--- src/rtl/alu_pkg.sv ---
// Shared constants for the ALU and its issue/writeback stage.
package alu_pkg;

  localparam int DATA_W = 32;
  localparam int NREG   = 8;
  localparam int AW     = 3;

  localparam logic [3:0] ALU_AND     = 4'b0000;
  localparam logic [3:0] ALU_OR      = 4'b0001;
  localparam logic [3:0] ALU_NOT     = 4'b0010;
  localparam logic [3:0] ALU_XOR     = 4'b0011;
  localparam logic [3:0] ALU_XNOR    = 4'b0100;
  localparam logic [3:0] ALU_NOR     = 4'b0101;
  localparam logic [3:0] ALU_ADD     = 4'b0110;
  localparam logic [3:0] ALU_SUB     = 4'b0111;
  localparam logic [3:0] ALU_ABSDIFF = 4'b1000;
  localparam logic [3:0] ALU_MUL     = 4'b1001;
  localparam logic [3:0] ALU_SLL     = 4'b1010;
  localparam logic [3:0] ALU_SLA     = 4'b1011;
  localparam logic [3:0] ALU_SRL     = 4'b1100;
  localparam logic [3:0] ALU_SRA     = 4'b1101;
  localparam logic [3:0] ALU_DEC     = 4'b1110;
  localparam logic [3:0] ALU_ARB     = 4'b1111;

endpackage

--- src/rtl/alu_regfile.sv ---
// NREG x DATA_W register file: two async reads, one sync write, r0 hardwired to zero.
module alu_regfile #(
  parameter int DATA_W = 32,
  parameter int NREG   = 8,
  parameter int AW     = 3
) (
  input  logic              CLK,
  input  logic              RST_N,
  input  logic              we,
  input  logic [AW-1:0]     waddr,
  input  logic [DATA_W-1:0] wdata,
  input  logic [AW-1:0]     raddr1,
  output logic [DATA_W-1:0] rdata1,
  input  logic [AW-1:0]     raddr2,
  output logic [DATA_W-1:0] rdata2
);

  logic [DATA_W-1:0] mem [NREG];

  always_ff @(posedge CLK) begin
    if (!RST_N) begin
      mem <= '{default: '0};
    end else if (we && (waddr != '0)) begin
      mem[waddr] <= wdata;
    end
  end

  assign rdata1 = (raddr1 == '0) ? '0 : mem[raddr1];
  assign rdata2 = (raddr2 == '0) ? '0 : mem[raddr2];

endmodule

--- src/rtl/alu_issue_stage.sv ---
// Issue/writeback stage around the combinational ALU: accept -> EX (ALU inputs) -> RES.
// No operand bypass; a RAW dependency on the EX destination stalls the command port.
module alu_issue_stage #(
  parameter int DATA_W = alu_pkg::DATA_W,
  parameter int NREG   = alu_pkg::NREG,
  parameter int AW     = alu_pkg::AW
) (
  input  logic              CLK,
  input  logic              RST_N,
  input  logic              ld_en,
  input  logic [AW-1:0]     ld_addr,
  input  logic [DATA_W-1:0] ld_data,
  output logic              ld_ready,
  input  logic              cmd_valid,
  output logic              cmd_ready,
  input  logic [3:0]        cmd_sel,
  input  logic              cmd_cin,
  input  logic [AW-1:0]     cmd_rs1,
  input  logic [AW-1:0]     cmd_rs2,
  input  logic              cmd_imm_en,
  input  logic [DATA_W-1:0] cmd_imm,
  input  logic [AW-1:0]     cmd_rd,
  output logic [DATA_W-1:0] alu_A,
  output logic [DATA_W-1:0] alu_B,
  output logic [3:0]        alu_sel,
  output logic              alu_Cin,
  input  logic [DATA_W-1:0] alu_Y,
  input  logic              alu_Zero,
  output logic              res_valid,
  input  logic              res_ready,
  output logic [DATA_W-1:0] res_data,
  output logic              res_zero,
  output logic [AW-1:0]     res_rd
);
  import alu_pkg::*;

  logic              ex_valid;
  logic [AW-1:0]     ex_rd;
  logic              ex_adv;
  logic              hazard;
  logic              cmd_acc;
  logic              ld_acc;
  logic              rf_we;
  logic [AW-1:0]     rf_waddr;
  logic [DATA_W-1:0] rf_wdata;
  logic [DATA_W-1:0] rs1_data;
  logic [DATA_W-1:0] rs2_data;

  assign ex_adv = ex_valid & (~res_valid | res_ready);

  assign hazard = ex_valid & cmd_valid & (ex_rd != '0) &
                  ((cmd_rs1 == ex_rd) | (~cmd_imm_en & (cmd_rs2 == ex_rd)));

  assign ld_ready  = RST_N & ~ex_valid & ~res_valid;
  assign cmd_ready = RST_N & ~ld_en & (~ex_valid | ex_adv) & ~hazard;

  assign cmd_acc = cmd_valid & cmd_ready;
  assign ld_acc  = ld_en & ld_ready;

  // Preload needs EX empty and writeback needs EX full, so the two never collide.
  assign rf_we    = ld_acc | (ex_adv & (ex_rd != '0));
  assign rf_waddr = ex_adv ? ex_rd : ld_addr;
  assign rf_wdata = ex_adv ? alu_Y : ld_data;

  alu_regfile #(
    .DATA_W (DATA_W),
    .NREG   (NREG),
    .AW     (AW)
  ) u_regfile (
    .CLK    (CLK),
    .RST_N  (RST_N),
    .we     (rf_we),
    .waddr  (rf_waddr),
    .wdata  (rf_wdata),
    .raddr1 (cmd_rs1),
    .rdata1 (rs1_data),
    .raddr2 (cmd_rs2),
    .rdata2 (rs2_data)
  );

  always_ff @(posedge CLK) begin
    if (!RST_N) begin
      ex_valid  <= 1'b0;
      ex_rd     <= '0;
      alu_A     <= '0;
      alu_B     <= '0;
      alu_sel   <= '0;
      alu_Cin   <= 1'b0;
      res_valid <= 1'b0;
      res_data  <= '0;
      res_zero  <= 1'b0;
      res_rd    <= '0;
    end else begin
      if (ex_adv) begin
        res_data  <= alu_Y;
        res_zero  <= alu_Zero;
        res_rd    <= ex_rd;
        res_valid <= 1'b1;
      end else if (res_ready) begin
        res_valid <= 1'b0;
      end

      // alu_* only move on accept, so they stay stable while EX is held.
      if (cmd_acc) begin
        alu_A    <= rs1_data;
        alu_B    <= cmd_imm_en ? cmd_imm : rs2_data;
        alu_sel  <= cmd_sel;
        alu_Cin  <= cmd_cin;
        ex_rd    <= cmd_rd;
        ex_valid <= 1'b1;
      end else if (ex_adv) begin
        ex_valid <= 1'b0;
      end
    end
  end

endmodule
--- config.mk ---
export PLATFORM = ihp-sg13g2
export DESIGN_NAME = alu_issue_stage
export DESIGN_NICKNAME = d
export VERILOG_FILES = /design/src/rtl/alu_pkg.sv /design/src/rtl/alu_regfile.sv /design/src/rtl/alu_issue_stage.sv
export SDC_FILE = /design/constraint.sdc
export NUM_CORES = 1
export LEC_CHECK = 0
export ABC_AREA = 1
export BUFFER_PORTS_ARGS = -buffer_cell sg13g2_buf_4
export CORE_MARGIN = 20
export CORE_UTILIZATION = 35
export CTS_CLUSTER_DIAMETER = 50
export CTS_CLUSTER_SIZE = 5
export DETAILED_ROUTE_END_ITERATION = 10
export HOLD_SLACK_MARGIN = 0.1
export PLACE_DENSITY = 0.58
export SYNTH_ARGS = -nofsm -noshare
export SYNTH_HDL_FRONTEND = slang
export SYNTH_SLANG_ARGS = --single-unit
--- constraint.sdc ---
create_clock -name CLK -period 2.3 [get_ports CLK]
set_input_delay 0.115 -clock CLK [delete_from_list [all_inputs] [get_ports CLK]]
set_output_delay 0.115 -clock CLK [all_outputs]
set_load 0.1 [all_outputs]
==> qor.csv <==
metric,value,unit
final_cells,3390,
reg2reg_from,ex_valid,
die_x,360,um
design_area,0.0474,mm^2
final_cell_mix,"a21oi_1, o21ai_1, dfrbpq_1, tiehi, nand2_1",
fin_crit,1860,ps
path_clk_slew,20,ps
crit_path_start_kind,flop,
clockBufferDepth,3,
grt_pass1_vias,19400,
ys_types,30,
critPathTopFamily,buffers and inverters,
start_util,0.353,
required,2510,ps
via_per_inst,5.63,
finalCritPeriodShare,0.810,
powerDensity,419,mW/mm^2
min_to,alu_B[29],
status,finished with violations,
grt_max_degree,17,
min-delay-start,cmd_imm[29],
cts_made_buffers,99,
hold_viol,0,
die_y,360,um
worst_slew_pin_slew,673,ps
finalSetupViolations,0,
cts_tree,built,
cts_sinks,334,
layout_commonest_cell,a21oi_1,
clock_latency,340,ps
critPathArrivalTime,2070,ps
max_freq,537,MHz
slew_headroom,0.732,
post_cts_resized,0,
drcViolationCount,0,
port-buffer-count,227,
die-area,0.130,mm^2
drv_fanout,1,
grt_usage,0.0977,
post_dp_cell_area,0.0408,mm^2
ant_nets,0,
n_antenna_cell,0,
wire_per_inst,28.9,um
crit_buf_inv,4,
maxCapViolations,0,
cp_slowest_stage_delay,250,ps
grt_first_pass_wirelength,145,mm
path_max_fanout,8,
path_class,flop to flop,
crit_path_end_kind,flop,
drtPass1Iterations,5,
finalSetupTns,0,ps
dpl.hpwl,78.6,mm
area_delta_synth_final,32.1,%
netlist_instances,2544,
syn_avg_cell_area,14.1,um^2
vias,19100,
cts_setup_buffers,0,
peakVddDrop,0.0107,V
power.leakage,3700,nW
ios,228,
yosysSeqAreaShare,0.456,
tap_cells,0,
synth_area,0.0359,mm^2
whs,137,ps
grt_overflow_total,0,
drt-total-wl,97.8,mm
gp_congestion,0.569,
regToRegSetupSlack,440,ps
yosysWarningCount,1,
path_cells,inv_4 > a21oi_2 > buf_1 > o21ai_1 > nor2_1 > nand2_2 > buf_1 > buf_1 > o21ai_1 > a21oi_1,
drt_iter0_drc,990,
htreeDepth,4,
drive_gt1_frac,0.136,
violations,max-fanout violations,
min_path_cells,6,
ys_seq_elements,334,
rsz0062_at_grt,no,
clock-root-buffer,buf_16,
dp.cells,3170,
slew_violations,0,
slowest_stage,buf_1,
fin_skew,10.4,ps
hp-class,input pin to flop,
path_common_cell,buf_1,
r2r-end,u_regfile.mem[143],
cts-hold-fix-buffers,69,
row_count,84,
antenna_found_initial,0,
coreArea,0.102,mm^2
reg2regPathDepth,10,
layout.nets,3460,
-- area by class of cell --
cell class	count	area (um^2)
clock inverter	29	185
multi-input combinational	1716	15000
clock buffer	122	5340
tie	334	2420
timing repair buffer	608	6730
fill	6126	54200
sequential	334	16400
inverter	247	1430
-- worst reg2reg max path, stage delays in order, from the launching register on --
cell	delay, ps
dfrbpq_1	240
inv_4	50
a21oi_2	180
buf_1	160
o21ai_1	130
nor2_1	150
nand2_2	210
buf_1	250
buf_1	190
o21ai_1	110
a21oi_1	60
-- how the worst max path moves through the flow --
stage / start / end / slack [ps] / cells after the start
finish: ex_valid / u_regfile.mem[143] / 440 / 10
global route: ex_valid / u_regfile.mem[58] / 230 / 9
CTS: ex_rd[1] / cmd_ready / 430 / 6
detailed placement: res_valid / u_regfile.mem[14] / 450 / 7
global placement: res_valid / u_regfile.mem[206] / 520 / 7
floorplan: res_valid / u_regfile.mem[10] / 330 / 8
-- cell usage after synthesis --
| master | number | share of area |
|---|---|---|
| a21oi_1 | 451 | 0.11 |
| a21oi_2 | 1 | 0.00040 |
| a22oi_1 | 26 | 0.0079 |
| and3_2 | 1 | 0.00035 |
| buf_1 | 75 | 0.015 |
| buf_16 | 7 | 0.0088 |
| buf_2 | 84 | 0.021 |
| buf_4 | 41 | 0.017 |
| buf_8 | 39 | 0.026 |
| dfrbpq_1 | 334 | 0.46 |
| inv_1 | 237 | 0.036 |
| inv_16 | 1 | 0.00096 |
| inv_2 | 5 | 0.0010 |
| inv_4 | 1 | 0.00030 |
| inv_8 | 3 | 0.0015 |
| nand2_1 | 320 | 0.065 |
| nand2_2 | 11 | 0.0033 |
| nand2b_1 | 85 | 0.021 |
| nand2b_2 | 7 | 0.0028 |
| nand3_1 | 64 | 0.016 |
| nor2_1 | 251 | 0.051 |
| nor2_2 | 3 | 0.00091 |
| nor2b_1 | 52 | 0.013 |
| nor3_1 | 29 | 0.0073 |
| nor3_2 | 42 | 0.019 |
| o21ai_1 | 366 | 0.092 |
| or2_1 | 2 | 0.00051 |
| tiehi | 1 | 0.00020 |
| xnor2_1 | 3 | 0.0012 |
| xor2_1 | 2 | 0.00081 |
-- sequential cells by signal, indices dropped and copies added (netlist names) --
signal and cells:
ex_valid 1, alu_sel 4, u_regfile.mem 224, res_data 32, res_valid 1, alu_A 32, alu_B 32, res_zero 1
res_rd 3, alu_Cin 1, ex_rd 3
-- routing by layer --
layer   global-route usage  routed length (um)  share of wire
Metal2               0.201               42700           0.44
Metal3               0.189               52300           0.54
Metal4             0.00136                2700          0.028
Metal5                   0                  84        0.00086
-- cells by family after synthesis --
logic type	share of synthesized area
simple gates	0.201
flops	0.456
compound gates	0.215
xor+xnor	0.00202
other cells	0.000202
buf+inv	0.127
-- metrics by stage --
step,power [mW],setup WS [ps],utilization
after floorplan,9.24,332,-
after global placement,9.71,519,0.401
after detailed placement,9.73,451,0.401
after CTS,19.9,428,0.467
after global routing,20.4,227,0.467
final,19.9,436,0.467
-- report_power, final --
group,switching [mW],internal (mW)
Combinational,1.06,0.525
Clock,2.67,7.43
Sequential,0.0808,8.10
Power figures use the tool's default switching activity.
